==> src/rtl/llr_cb_popper_pkg.sv <==
// Shared rate-dematching constants, drain FSM states and the lane-mask helper.
// The packing FIFO reuses lane_mask to qualify partial pops.
package llr_cb_popper_pkg;

    localparam int unsigned LLR_W  = 6;
    localparam int unsigned LANES  = 32;
    localparam int unsigned ELEN_W = 16;
    localparam int unsigned BUS_W  = LANES * LLR_W;
    localparam int unsigned CNT_W  = $clog2(LANES);

    typedef enum logic [1:0] {
        StIdle,
        StRun,
        StFlush
    } state_e;

    // Mask that keeps lanes 0..cnt (cnt is a count minus one).
    function automatic logic [BUS_W-1:0] lane_mask(input logic [CNT_W-1:0] cnt);
        logic [BUS_W-1:0] m;
        m = '0;
        for (int unsigned i = 0; i < LANES; i++) begin
            if (i <= 32'(cnt)) begin
                m[i*LLR_W +: LLR_W] = '1;
            end
        end
        return m;
    endfunction

endpackage

==> src/rtl/llr_cb_popper_if.sv <==
// Configuration, FIFO pop and output-beat signals of the code-block drain stage.
// slave is the popper side, master the environment driving it.
interface llr_cb_popper_if
    import llr_cb_popper_pkg::*;
();

    logic              cfg_start;
    logic [ELEN_W-1:0] cfg_e_len;
    logic [CNT_W-1:0]  cfg_chunk;
    logic              o_pop_permit;
    logic [CNT_W-1:0]  o_pop_amout;
    logic              i_pop_enable;
    logic [BUS_W-1:0]  i_pop_data;
    logic [BUS_W-1:0]  o_llr_data;
    logic [CNT_W-1:0]  o_llr_cnt;
    logic              o_llr_valid;
    logic              i_llr_ready;
    logic              o_sop;
    logic              o_eop;
    logic              o_busy;
    logic              o_done;

    modport slave (
        input  cfg_start, cfg_e_len, cfg_chunk, i_pop_enable, i_pop_data, i_llr_ready,
        output o_pop_permit, o_pop_amout, o_llr_data, o_llr_cnt, o_llr_valid, o_sop, o_eop,
               o_busy, o_done
    );

    modport master (
        output cfg_start, cfg_e_len, cfg_chunk, i_pop_enable, i_pop_data, i_llr_ready,
        input  o_pop_permit, o_pop_amout, o_llr_data, o_llr_cnt, o_llr_valid, o_sop, o_eop,
               o_busy, o_done
    );

endinterface

==> src/rtl/llr_cb_popper_out_stage.sv <==
// One-deep registered output slot: loads a beat, holds it until accepted.
// A load in the accept cycle replaces the old beat without a bubble.
module llr_cb_popper_out_stage
    import llr_cb_popper_pkg::*;
(
    input  logic             clk_i,
    input  logic             rstn_i,
    input  logic             load_i,
    input  logic [BUS_W-1:0] data_i,
    input  logic [CNT_W-1:0] cnt_i,
    input  logic             sop_i,
    input  logic             eop_i,
    input  logic             ready_i,
    output logic             valid_o,
    output logic [BUS_W-1:0] data_o,
    output logic [CNT_W-1:0] cnt_o,
    output logic             sop_o,
    output logic             eop_o
);

    logic             valid_q, valid_d;
    logic [BUS_W-1:0] data_q, data_d;
    logic [CNT_W-1:0] cnt_q, cnt_d;
    logic             sop_q, sop_d;
    logic             eop_q, eop_d;

    always_comb begin
        valid_d = valid_q;
        data_d  = data_q;
        cnt_d   = cnt_q;
        sop_d   = sop_q;
        eop_d   = eop_q;
        if (load_i) begin
            valid_d = 1'b1;
            data_d  = data_i;
            cnt_d   = cnt_i;
            sop_d   = sop_i;
            eop_d   = eop_i;
        end else if (valid_q && ready_i) begin
            valid_d = 1'b0;
        end
    end

    always_ff @(posedge clk_i) begin
        if (!rstn_i) begin
            valid_q <= 1'b0;
            data_q  <= '0;
            cnt_q   <= '0;
            sop_q   <= 1'b0;
            eop_q   <= 1'b0;
        end else begin
            valid_q <= valid_d;
            data_q  <= data_d;
            cnt_q   <= cnt_d;
            sop_q   <= sop_d;
            eop_q   <= eop_d;
        end
    end

    assign valid_o = valid_q;
    assign data_o  = data_q;
    assign cnt_o   = cnt_q;
    assign sop_o   = sop_q;
    assign eop_o   = eop_q;

endmodule

==> src/rtl/llr_cb_popper.sv <==
// Drains exactly E LLRs per code block from the packing FIFO in chunks of up to 32,
// shortening the final chunk so the FIFO is never popped past the block boundary.
module llr_cb_popper
    import llr_cb_popper_pkg::*;
(
    input  logic           i_core_clk,
    input  logic           i_rx_rstn,
    llr_cb_popper_if.slave bus
);

    state_e            state_q, state_d;
    logic [ELEN_W-1:0] rem_q, rem_d;
    logic [CNT_W-1:0]  chunk_q, chunk_d;
    logic              first_q, first_d;
    logic              done_q, done_d;

    logic [ELEN_W-1:0] rem_m1;
    logic [ELEN_W-1:0] take;
    logic [CNT_W-1:0]  amout;
    logic              permit, pop, last_pop, accept_eop;
    logic              out_valid, out_eop;

    assign rem_m1   = rem_q - ELEN_W'(1);
    assign amout    = (rem_m1 < ELEN_W'(chunk_q)) ? rem_m1[CNT_W-1:0] : chunk_q;
    assign take     = ELEN_W'(amout) + ELEN_W'(1);
    assign permit   = (state_q == StRun) && (!out_valid || bus.i_llr_ready);
    assign pop      = permit && bus.i_pop_enable;
    assign last_pop = (rem_q == take);
    assign accept_eop = out_valid && out_eop && bus.i_llr_ready;

    always_comb begin
        state_d = state_q;
        rem_d   = rem_q;
        chunk_d = chunk_q;
        first_d = first_q;
        done_d  = 1'b0;
        unique case (state_q)
            StIdle: begin
                if (bus.cfg_start) begin
                    if (bus.cfg_e_len == '0) begin
                        done_d = 1'b1;
                    end else begin
                        state_d = StRun;
                        rem_d   = bus.cfg_e_len;
                        chunk_d = bus.cfg_chunk;
                        first_d = 1'b1;
                    end
                end
            end
            StRun: begin
                if (pop) begin
                    rem_d   = rem_q - take;
                    first_d = 1'b0;
                    if (last_pop) begin
                        state_d = StFlush;
                    end
                end
            end
            StFlush: begin
                if (accept_eop) begin
                    state_d = StIdle;
                    done_d  = 1'b1;
                end
            end
            default: state_d = StIdle;
        endcase
    end

    always_ff @(posedge i_core_clk) begin
        if (!i_rx_rstn) begin
            state_q <= StIdle;
            rem_q   <= '0;
            chunk_q <= '0;
            first_q <= 1'b0;
            done_q  <= 1'b0;
        end else begin
            state_q <= state_d;
            rem_q   <= rem_d;
            chunk_q <= chunk_d;
            first_q <= first_d;
            done_q  <= done_d;
        end
    end

    llr_cb_popper_out_stage u_out_stage (
        .clk_i   (i_core_clk),
        .rstn_i  (i_rx_rstn),
        .load_i  (pop),
        .data_i  (bus.i_pop_data & lane_mask(amout)),
        .cnt_i   (amout),
        .sop_i   (first_q),
        .eop_i   (last_pop),
        .ready_i (bus.i_llr_ready),
        .valid_o (out_valid),
        .data_o  (bus.o_llr_data),
        .cnt_o   (bus.o_llr_cnt),
        .sop_o   (bus.o_sop),
        .eop_o   (out_eop)
    );

    assign bus.o_llr_valid  = out_valid;
    assign bus.o_eop        = out_eop;
    assign bus.o_pop_permit = permit;
    assign bus.o_pop_amout  = amout;
    assign bus.o_busy       = (state_q != StIdle);
    assign bus.o_done       = done_q;

endmodule
==> src/flat_wrapper.sv <==
// flat-port wrapper written by rule: the top's interface ports become plain ports
module llr_cb_popper_flat import llr_cb_popper_pkg::*;
  (i_core_clk, i_rx_rstn, bus_cfg_start, bus_cfg_e_len, bus_cfg_chunk, bus_i_pop_enable, bus_i_pop_data, bus_i_llr_ready, bus_o_pop_permit, bus_o_pop_amout, bus_o_llr_data, bus_o_llr_cnt, bus_o_llr_valid, bus_o_sop, bus_o_eop, bus_o_busy, bus_o_done);
  llr_cb_popper_if bus_i ();
  input  logic i_core_clk;
  input  logic i_rx_rstn;
  input wire logic [$bits(bus_i.cfg_start)-1:0] bus_cfg_start;
  input wire logic [$bits(bus_i.cfg_e_len)-1:0] bus_cfg_e_len;
  input wire logic [$bits(bus_i.cfg_chunk)-1:0] bus_cfg_chunk;
  input wire logic [$bits(bus_i.i_pop_enable)-1:0] bus_i_pop_enable;
  input wire logic [$bits(bus_i.i_pop_data)-1:0] bus_i_pop_data;
  input wire logic [$bits(bus_i.i_llr_ready)-1:0] bus_i_llr_ready;
  output wire logic [$bits(bus_i.o_pop_permit)-1:0] bus_o_pop_permit;
  output wire logic [$bits(bus_i.o_pop_amout)-1:0] bus_o_pop_amout;
  output wire logic [$bits(bus_i.o_llr_data)-1:0] bus_o_llr_data;
  output wire logic [$bits(bus_i.o_llr_cnt)-1:0] bus_o_llr_cnt;
  output wire logic [$bits(bus_i.o_llr_valid)-1:0] bus_o_llr_valid;
  output wire logic [$bits(bus_i.o_sop)-1:0] bus_o_sop;
  output wire logic [$bits(bus_i.o_eop)-1:0] bus_o_eop;
  output wire logic [$bits(bus_i.o_busy)-1:0] bus_o_busy;
  output wire logic [$bits(bus_i.o_done)-1:0] bus_o_done;
  assign bus_i.cfg_start = bus_cfg_start;
  assign bus_i.cfg_e_len = bus_cfg_e_len;
  assign bus_i.cfg_chunk = bus_cfg_chunk;
  assign bus_i.i_pop_enable = bus_i_pop_enable;
  assign bus_i.i_pop_data = bus_i_pop_data;
  assign bus_i.i_llr_ready = bus_i_llr_ready;
  assign bus_o_pop_permit = bus_i.o_pop_permit;
  assign bus_o_pop_amout = bus_i.o_pop_amout;
  assign bus_o_llr_data = bus_i.o_llr_data;
  assign bus_o_llr_cnt = bus_i.o_llr_cnt;
  assign bus_o_llr_valid = bus_i.o_llr_valid;
  assign bus_o_sop = bus_i.o_sop;
  assign bus_o_eop = bus_i.o_eop;
  assign bus_o_busy = bus_i.o_busy;
  assign bus_o_done = bus_i.o_done;
  llr_cb_popper u_core (.i_core_clk(i_core_clk), .i_rx_rstn(i_rx_rstn), .bus(bus_i));
endmodule
==> config.mk <==
export PLATFORM = ihp-sg13g2
export DESIGN_NAME = llr_cb_popper_flat
export DESIGN_NICKNAME = d
export VERILOG_FILES = /design/src/rtl/llr_cb_popper_pkg.sv /design/src/rtl/llr_cb_popper_if.sv /design/src/rtl/llr_cb_popper_out_stage.sv /design/src/rtl/llr_cb_popper.sv /design/src/flat_wrapper.sv
export SDC_FILE = /design/constraint.sdc
export NUM_CORES = 1
export LEC_CHECK = 0
export BUFFER_PORTS_ARGS = -buffer_cell sg13g2_buf_2
export CAP_MARGIN = 15
export CELL_PAD_IN_SITES_DETAIL_PLACEMENT = 1
export CELL_PAD_IN_SITES_GLOBAL_PLACEMENT = 2
export CORE_MARGIN = 20
export CORE_UTILIZATION = 34
export DETAILED_ROUTE_END_ITERATION = 6
export PLACE_DENSITY_LB_ADDON = 0.1
export SYNTH_ARGS = -nofsm -noshare
export SYNTH_HDL_FRONTEND = slang
export SYNTH_SLANG_ARGS = --single-unit
==> constraint.sdc <==
create_clock -name i_core_clk -period 3.7 [get_ports i_core_clk]
set_input_delay 0.37 -clock i_core_clk [delete_from_list [all_inputs] [get_ports i_core_clk]]
set_output_delay 0.37 -clock i_core_clk [all_outputs]
set_load 0.02 [all_outputs]
After elaboration in Yosys (flattened, before gate mapping)
Cells that the tools add are included.
{ "word_totals": {"reg_bits": 225, "inputBits": 218, "out_inout_bits": 208, "word_cells": 122} }
{ "op_classes": {"addsub": 3, "magnitude_cmp": 32, "n_eq_ne": 8, "n_mux": 52, "n_bitwise": 2, "n_reduce_logical": 15} }
{ "op_table": {"columns": ["op", "n"], "rows": [
  ["$and 192x192->192", 1],
  ["$mux 6", 31],
  ["$le 5x5->1 const A", 16],
  ["$mux 16", 3],
  ["$le 4x5->1 const A", 8],
  ["$pmux 16 s2", 1],
  ["$le 3x5->1 const A", 4],
  ["$eq 16x16->1", 1],
  ["$logic_not 16->1", 1],
  ["$lt 16x5->1", 1],
  ["$sub 16x1->16 const B", 1],
  ["$sub 16x16->16", 1],
  ["$le 2x5->1 const A", 2],
  ["$mux 2", 5],
  ["$mux 1", 8],
  ["$add 5x1->6 const B", 1],
  ["$ne 2x2->1 const B", 3],
  ["$pmux 2 s3", 1],
  ["$reduce_bool 2->1", 3],
  ["$le 1x5->1 const A", 1],
  ["$logic_and 1x1->1", 5],
  ["$mux 5", 1],
  ["$reduce_and 5->1", 1],
  ["$ne 2x1->1 const B", 2],
  ["other kinds (9)", 10]
]} }

Longest topological paths before layout
Gate-level depths: netlist of run 1.
{ "depth": {"word_depth": 8, "mapped_depth": 16, "mapped_depth_nobuf": 11} }

Cells and area by module
Synthesis of run 1 repeated with hierarchy kept, for this count alone.
{ "unflattened": {"hier_cells": 1484, "area_unflattened_um2": 23997.1} }
{ "modules_own_cells": {"columns": ["module", "instances", "cells_per_inst", "area_per_inst_um2", "seq_area_each_um2"], "rows": [
  ["llr_cb_popper_out_stage", 1, 869, 17120.7, 9797.8],
  ["llr_cb_popper", 1, 615, 6876.4, 1224.7]
]} }

Worst setup path after synthesis of run 1
No wires, ideal clock.
{ "synth_path": {"kind": "register -> register", "from": "register u_core.rem_q[0]", "to": "register u_core.rem_q[13]", "setup_time_ps": 126, "t_arrival_ps": 1881, "t_required_ps": 3574, "path_slack_ps": 1692, "path_stages_with_launch": 17, "n_path_buf": 6, "period_less_slack_ps": 2008, "cell_sequence": "dfrbpq_1 buf_4 nor4_2 buf_4 mux2_2 o21ai_1 a21o_1 buf_4 nand2_2 and4_1 buf_2 or4_1 buf_4 nand4_1 buf_4 mux2_1 a21oi_1"} }
{ "synth_via": {"elab_chain_cells": 7} }
{ "synth_lines": {"columns": ["element", "line_no", "source"], "rows": [
  ["start: declaration", "llr_cb_popper.sv:12", "logic [ELEN_W-1:0] rem_q, rem_d;"],
  ["start signal: assignment", "llr_cb_popper.sv:78", "rem_q <= rem_d;"],
  ["$sub 16x1->16", "llr_cb_popper.sv:23", "assign rem_m1 = rem_q - ELEN_W'(1);"],
  ["$lt 16x5->1", "llr_cb_popper.sv:24", "assign amout = (rem_m1 < ELEN_W'(chunk_q)) ? rem_m1[CNT_W-1:0] : chunk_q;"],
  ["$mux 5", "llr_cb_popper.sv:24", null],
  ["$add 5x1->6", "llr_cb_popper.sv:25", "assign take = ELEN_W'(amout) + ELEN_W'(1);"],
  ["$sub 16x16->16 *", "llr_cb_popper.sv:52", "rem_d = rem_q - take;"],
  ["$mux 16 *", "llr_cb_popper.sv:51", "if (pop) begin"],
  ["$pmux 16 s2 *", "llr_cb_popper.sv:37", "unique case (state_q)"]
]} }
Every way passes the cells marked *; elsewhere a longest branch is shown, timed or not. The select of a mux whose other input is x is not followed.
A chain may end at the register's enable or synchronous reset.

Worst setup path in the final report of run 1
{ "layout_path": {"from": "register u_core.rem_q[1]", "to": "output bus_o_pop_amout[2]"} }
{ "layout_via": {"elab_chain_cells": 3} }
{ "layout_lines": {"columns": ["element", "line_no", "source"], "rows": [
  ["$sub 16x1->16 *", "llr_cb_popper.sv:23", null],
  ["$lt 16x5->1", "llr_cb_popper.sv:24", null],
  ["$mux 5 *", "llr_cb_popper.sv:24", null],
  ["end: declaration", "flat_wrapper.sv:14", "output wire logic [$bits(bus_i.o_pop_amout)-1:0] bus_o_pop_amout;"]
]} }
Every way passes the cells marked *; elsewhere a longest branch is shown, timed or not.

==> impl_metrics.py, run 1 <==
metrics = {
    "status": {
        "status": "completed",
    },
    "cts": {
        "cts_setup_buffers": 0,
        "clk_latency_ns": 0.30,
        "cts_root_buffer": "buf_8",
        "cts_tree": "done",
        "clkSinkCount": 225,
        "h-tree-depth": 3,
        "cts_buffer_depth": 3,
        "clk_pin_slew_ns": 0.03,
        "holdBufCountCts": 0,
        "cts-buffers-inserted": 38,
        "ctsResizeCount": 0,
    },
    "yosys": {
        "syn_area_sq_um": 19100,
        "yosys-top-cells-area": "dfrbpq_1, a22oi_1, nor2_1",
        "syn-mean-instance-area_sq_um": 17.3,
        "ys_ff_latch": 225,
        "synth_cells": 1104,
        "synth_top_area_frac": 0.577,
        "synthFlopType": "dfrbpq_1",
        "synth.most_common_cell": "dfrbpq_1",
        "synth_common_cells": "dfrbpq_1, nor2_1, a22oi_1",
        "yosysWarnings": 1,
        "yosys.area.top_type": "dfrbpq_1",
        "synth_cell_types": 36,
        "yosysSeqAreaShare": 0.577,
    },
    "finish": {
        "nets": 2021,
        "final_util": 0.481,
        "syn2layout_area_growth_pct": 37.5,
        "antenna_cells": 0,
        "fillers": 3809,
        "finalNonFillerCells": 1806,
        "multi_input_area_sq_um": 7130,
        "final_area_sq_um": 26300,
        "ff_latch_area_sq_um": 11000,
        "drive_gt1_frac": 0.271,
    },
    "critical_path": {
        "cp.arrival_ns": 2.46,
        "end_kind": "output port",
        "cp_top_family": "buffers and inverters",
        "critical_path.cell_chain": "nor4_2 > mux2_1 > a21oi_2 > buf_1 > inv_1 > nor2_2 > buf_1 > mux2_1 > inv_2 > buf_2",
        "startpoint_type": "register",
        "criticalPathCategory": "reg -> out",
        "crit_path_max_fanout": 8,
        "required_ns": 3.33,
        "crit_slowest_cell": "nor4_2",
        "rrSetupSlack_ns": 0.97,
        "max_stage_delay_ns": 0.40,
        "critPathBufInv": 5,
    },
    "floorplan": {
        "num_rows": 61,
        "core_area_sq_um": 54600,
        "num_io_pins": 426,
        "die_x_microns": 277,
        "die_h_microns": 277,
        "num_tap_cells": 0,
        "die_area_sq_um": 76700,
        "initial_core_util": 0.350,
    },
    "sta": {
        "fin_worst_skew_ns": 0.0119,
        "fin_setup_tns_ns": 0,
        "finalCritPeriodShare": 0.764,
        "rsz0062_at_grt": "false",
        "slew_headroom": 0.813,
        "clock.fmax_ghz": 0.354,
        "drv_fanout": 0,
        "final_max_slew_viol_count": 0,
        "setup_viol": 0,
        "period_needed_ns": 2.83,
        "tightestPinTransition_ns": 0.468,
        "hold_viol": 0,
    },
    "grt": {
        "grt_pass1_vias": 11000,
        "track_usage": 0.0969,
        "grt_pass1_wl_microns": 84300,
        "grt_max_degree": 9,
        "antenna_found_initial": 0,
        "overflow": 0,
    },
    "drt": {
        "via_per_inst": 5.46,
        "drtPass1Iterations": 4,
        "drt-total-wl_microns": 58100,
        "ant_nets": 0,
        "vias": 9863,
        "dr.first_iter.drc_count": 435,
        "wl_per_cell_microns": 32.2,
        "drc": 0,
    },
    "place": {
        "dp_cells": 1763,
        "place_congestion": 0.603,
        "hpwl_microns": 48200,
        "place_area_sq_um": 24500,
        "port_buffers": 425,
    },
    "pwr": {
        "internal-power_mw": 5.04,
        "pwr-share-clk": 0.364,
        "power_density_nw_per_um2": 235,
        "switching_share": 0.182,
        "cellLeakagePower_nw": 1750,
        "max-vdd-ir-drop_uv": 5300,
        "pwr-share-comb": 0.086,
        "p_sw_mw": 1.12,
        "power_frac_seq": 0.549,
    },
    "flow_run": {
        "drv_cap": 0,
    },
    "min_path": {
        "hp-class": "in -> reg",
    },
}
## power by group through the flow
stage / sequential, mW / combinational (mW) / clock [mW]
5_1_grt: 3.39 / 0.595 / 2.36
6_report: 3.39 / 0.533 / 2.24
2_1_floorplan: 3.41 / 0.341 / 0
4_1_cts: 3.38 / 0.533 / 2.27
3_5_place_dp: 3.41 / 0.530 / 0
3_3_place_gp: 3.41 / 0.526 / 0
## cell usage in the layout (no fill, tap or decap), types with 3 or more instances in the layout
cell	count
a21oi_2	6
nor3_2	3
xor2_1	3
nand2_1	70
buf_2	425
nor2b_1	9
a221oi_1	6
mux2_1	14
o21ai_1	37
and4_1	4
nand4_1	6
tiehi	225
nand2_2	3
inv_1	25
or2_1	9
dfrbpq_1	225
and2_1	30
xnor2_1	10
a21oi_1	76
nand3_1	24
nor2_2	5
a22oi_1	173
a21o_1	5
nor3_1	13
buf_1	103
nor4_1	9
nand3b_1	6
and3_1	5
buf_16	33
nand2b_1	14
nor2_1	213
buf_8	9
## metal layers
layer	GRT usage	vias to the layer above	wire, microns
Metal1	-	5240	-
Metal2	0.234	4524	30500
Metal3	0.160	99	26700
Metal4	0.00140	0	862
Metal5	0	-	0
## registers in the layout, summed over array words and instances, names as in the netlist
signal and count:
u_core.u_out_stage.cnt_o 5, u_core.u_out_stage.data_o 192, u_core.u_out_stage.eop_o 1, u_core.state_q 2
u_core.first_q 1, u_core.bus.o_done 1, u_core.u_out_stage.sop_o 1, u_core.u_out_stage.valid_o 1
u_core.rem_q 16, u_core.chunk_q 5
## final timing paths
| kind | end | start | depth (start not counted) |
|---|---|---|---|
| setup / recovery | bus_o_pop_amout[2] | u_core.rem_q[1] | 10 |
| hold / removal | u_core.chunk_q[2] | bus_cfg_chunk[2] | 3 |
| hold reg to reg | u_core.u_out_stage.data_o[97] | u_core.u_out_stage.data_o[97] | 2 |
| setup reg to reg | u_core.u_out_stage.data_o[17] | u_core.rem_q[1] | 13 |
## kinds of logic after synthesis
kind of cell | Yosys count | share of synthesized area
multiplexers | 15 | 0.0143
XOR/XNOR | 13 | 0.00988
flip-flops | 225 | 0.577
buffers and inverters | 120 | 0.0492
AND/OR/NAND/NOR | 427 | 0.184
AO/OA/AOI/OAI | 303 | 0.164
other | 1 | 0.000380
## stage by stage
stage / total power, mW / hold WS, ns / worst slack, ns
6_report: 6.16 / 0.244 / 0.874
5_1_grt: 6.34 / 0.213 / 0.605
4_1_cts: 6.19 / 0.220 / 0.801
3_5_place_dp: 3.94 / 0.286 / 0.911
3_3_place_gp: 3.94 / 0.282 / 1.01
2_1_floorplan: 3.75 / 0.267 / 1.69
## worst min-delay path, delay by kind of cell
kind                   cells  cell delay (ns)
and+or+nand+nor            1             0.03
AOI/OAI and AO/OA          1             0.05
buffers and inverters      1             0.06
## final cells by class
cell class | count | share of cell area
Tie cell | 225 | 0.0622
Multi-Input combinational cell | 758 | 0.272
Clock buffer | 42 | 0.0651
Sequential cell | 225 | 0.420
Clock inverter | 1 | 0.000207
Timing Repair Buffer | 528 | 0.175
Inverter | 27 | 0.00594
Note: power is estimated with default switching activity, not from simulation.
==> inputs of run 2 (changes only) <==
--- a/config.mk
+++ b/config.mk
@@ -10,7 +10,7 @@
 export CELL_PAD_IN_SITES_DETAIL_PLACEMENT = 1
 export CELL_PAD_IN_SITES_GLOBAL_PLACEMENT = 2
 export CORE_MARGIN = 20
-export CORE_UTILIZATION = 34
+export CORE_UTILIZATION = 29
 export DETAILED_ROUTE_END_ITERATION = 6
 export PLACE_DENSITY_LB_ADDON = 0.1
 export SYNTH_ARGS = -nofsm -noshare
==> constraint.sdc (replaced) <==
create_clock -name i_core_clk -period 2.3 [get_ports i_core_clk]
set_input_delay 0.23 -clock i_core_clk [delete_from_list [all_inputs] [get_ports i_core_clk]]
set_output_delay 0.23 -clock i_core_clk [all_outputs]
set_load 0.02 [all_outputs]
==> run 2 against run 1 <==
Final area is 1.9% higher; largest power group unchanged; clock skew is 0.00053 ns lower; worst hold slack worse by 0.14 ns; utilization is 6.9 points lower; via count is 2.3% higher; largest cell class unchanged; die area is 15% higher.
==> impl_metrics.py, run 2 (same netlist as run 1, synthesis figures left out) <==
metrics = {
    "status": {
        "status": "completed",
    },
    "min_path": {
        "hp-start": "bus_i_pop_data[4]",
        "hp-class": "in -> reg",
    },
    "critical_path": {
        "critPathLaunch": "u_core.rem_q[0]",
        "critical_path.cell_chain": "buf_2 > nor3_2 > xnor2_1 > o21ai_1 > a21o_2 > a221oi_1 > nand2_2 > or4_1 > buf_1 > nand4_1 > buf_4 > mux2_1 > a21oi_1",
        "end_kind": "register",
        "required_ns": 2.46,
        "criticalPathCategory": "reg -> reg",
        "max_stage_delay_ns": 0.24,
        "crit_path_max_fanout": 8,
        "cp_top_family": "compound AO/OA/AOI/OAI gates",
        "startpoint_type": "register",
        "r2r-start": "u_core.rem_q[0]",
        "critPathBufInv": 3,
        "cp.arrival_ns": 2.39,
        "crit_slowest_cell": "or4_1",
    },
    "sta": {
        "drv_fanout": 0,
        "tightestPinTransition_ns": 0.432,
        "period_needed_ns": 2.23,
        "fin_worst_skew_ns": 0.0113,
        "finalCritPeriodShare": 0.970,
        "slew_headroom": 0.828,
        "clock.fmax_ghz": 0.448,
        "setup_viol": 0,
        "hold_slack_ns": 0.105,
        "hold_viol": 0,
        "final_max_slew_viol_count": 0,
    },
    "finish": {
        "mostFrequentLayoutCells": "buf_2, dfrbpq_1, tiehi",
        "fillers": 4637,
        "antenna_cells": 0,
        "finalNonFillerCells": 1860,
        "final_area_sq_um": 26800,
        "multi_input_area_sq_um": 7150,
        "syn2layout_area_growth_pct": 40.1,
        "nets": 2075,
        "layout_commonest_cell": "buf_2",
        "drive_gt1_frac": 0.280,
        "largest_register_ffs": 192,
        "ff_latch_area_sq_um": 11000,
    },
    "pwr": {
        "power_density_nw_per_um2": 373,
        "max-vdd-ir-drop_uv": 4890,
        "cellLeakagePower_nw": 2360,
    },
    "cts": {
        "h-tree-depth": 3,
        "clk_pin_slew_ns": 0.03,
        "cts_buffer_depth": 3,
        "clk_latency_ns": 0.30,
        "cts-buffers-inserted": 38,
        "cts_tree": "done",
        "cts_root_buffer": "buf_8",
        "clkSinkCount": 225,
    },
    "place": {
        "place_area_sq_um": 24800,
        "hpwl_microns": 50700,
        "port_buffers": 425,
        "dp_cells": 1798,
        "place_congestion": 0.584,
    },
    "grt": {
        "grt_pass1_wl_microns": 88700,
        "grt_max_degree": 9,
        "antenna_found_initial": 0,
        "grt_pass1_vias": 11100,
        "track_usage": 0.0893,
        "overflow": 0,
    },
    "drt": {
        "wl_metal4_microns": 454,
        "wl_per_cell_microns": 33.1,
        "ant_nets": 0,
        "wl_metal2_microns": 33000,
        "dr.first_iter.drc_count": 370,
        "drtPass1Iterations": 4,
        "drt-total-wl_microns": 61500,
        "vias": 10100,
        "drc": 0,
        "via_per_inst": 5.42,
        "metal3_length_microns": 28000,
    },
    "floorplan": {
        "num_rows": 67,
        "die_area_sq_um": 88000,
        "num_io_pins": 426,
        "num_tap_cells": 0,
        "die_h_microns": 297,
        "core_area_sq_um": 64900,
        "die_x_microns": 297,
        "initial_core_util": 0.294,
    },
    "flow_run": {
        "drv_cap": 0,
    },
}
==> run 2: changes by cell type in the layout (fill, tap and decap cells not counted), sizes merged <==
cell,before,now
buf,570,624
==> run 2: per-stage QoR <==
stage	utilization	setup TNS, ns	power (mW)	setup slack [ns]
final	0.412	0	9.99	0.0697
after detailed placement	0.382	-0.838	6.38	-0.113
after global routing	0.412	-0.373	10.3	-0.0522
after global placement	0.382	-0.436	6.38	-0.0802
after CTS	0.410	0	10.0	0.00759
after floorplan	-	0	6.04	0.292
==> run 2: worst reg2reg max path, stage delays in order (launching register included) <==
cell	delay, ns
dfrbpq_1	0.19
buf_2	0.13
nor3_2	0.19
xnor2_1	0.15
o21ai_1	0.15
a21o_2	0.20
a221oi_1	0.23
nand2_2	0.13
or4_1	0.24
buf_1	0.10
nand4_1	0.05
buf_4	0.11
mux2_1	0.16
a21oi_1	0.06
==> run 2: worst paths after layout <==
path,end,slack (ns),depth (start not counted)
min reg2reg,u_core.u_out_stage.data_o[28],0.29,2
min,u_core.u_out_stage.data_o[4],0.11,3
max reg2reg,u_core.rem_q[14],0.07,13
max,u_core.rem_q[14],0.07,13
==> run 2: layout make-up <==
cell class,instances,share of cell area
sequential,225,0.412
clock buffer,42,0.0639
multi-input combinational,758,0.267
clock inverter,1,0.000203
tie,225,0.0610
inverter,27,0.00583
timing repair buffer,582,0.190
==> run 2: power breakdown <==
part,internal (mW),switching [mW]
registers,5.40,0.0424
clock network,2.37,1.23
logic,0.379,0.561
==> run 2: routing by layer <==
metal,GRT usage,vias to the layer above,part of all wire
Metal1,-,5347,-
Metal2,0.217,4687,0.54
Metal3,0.146,55,0.46
Metal4,0.000968,0,0.0074
Metal5,0,-,0
==> run 2: repair_timing <==
action | CTS | global route
hold buffers | 0 | 0
setup buffers | 5 | 14
endpoints found under the setup margin | 37 | 134
pin swaps | 2 | 10
resized for setup | 0 | 10
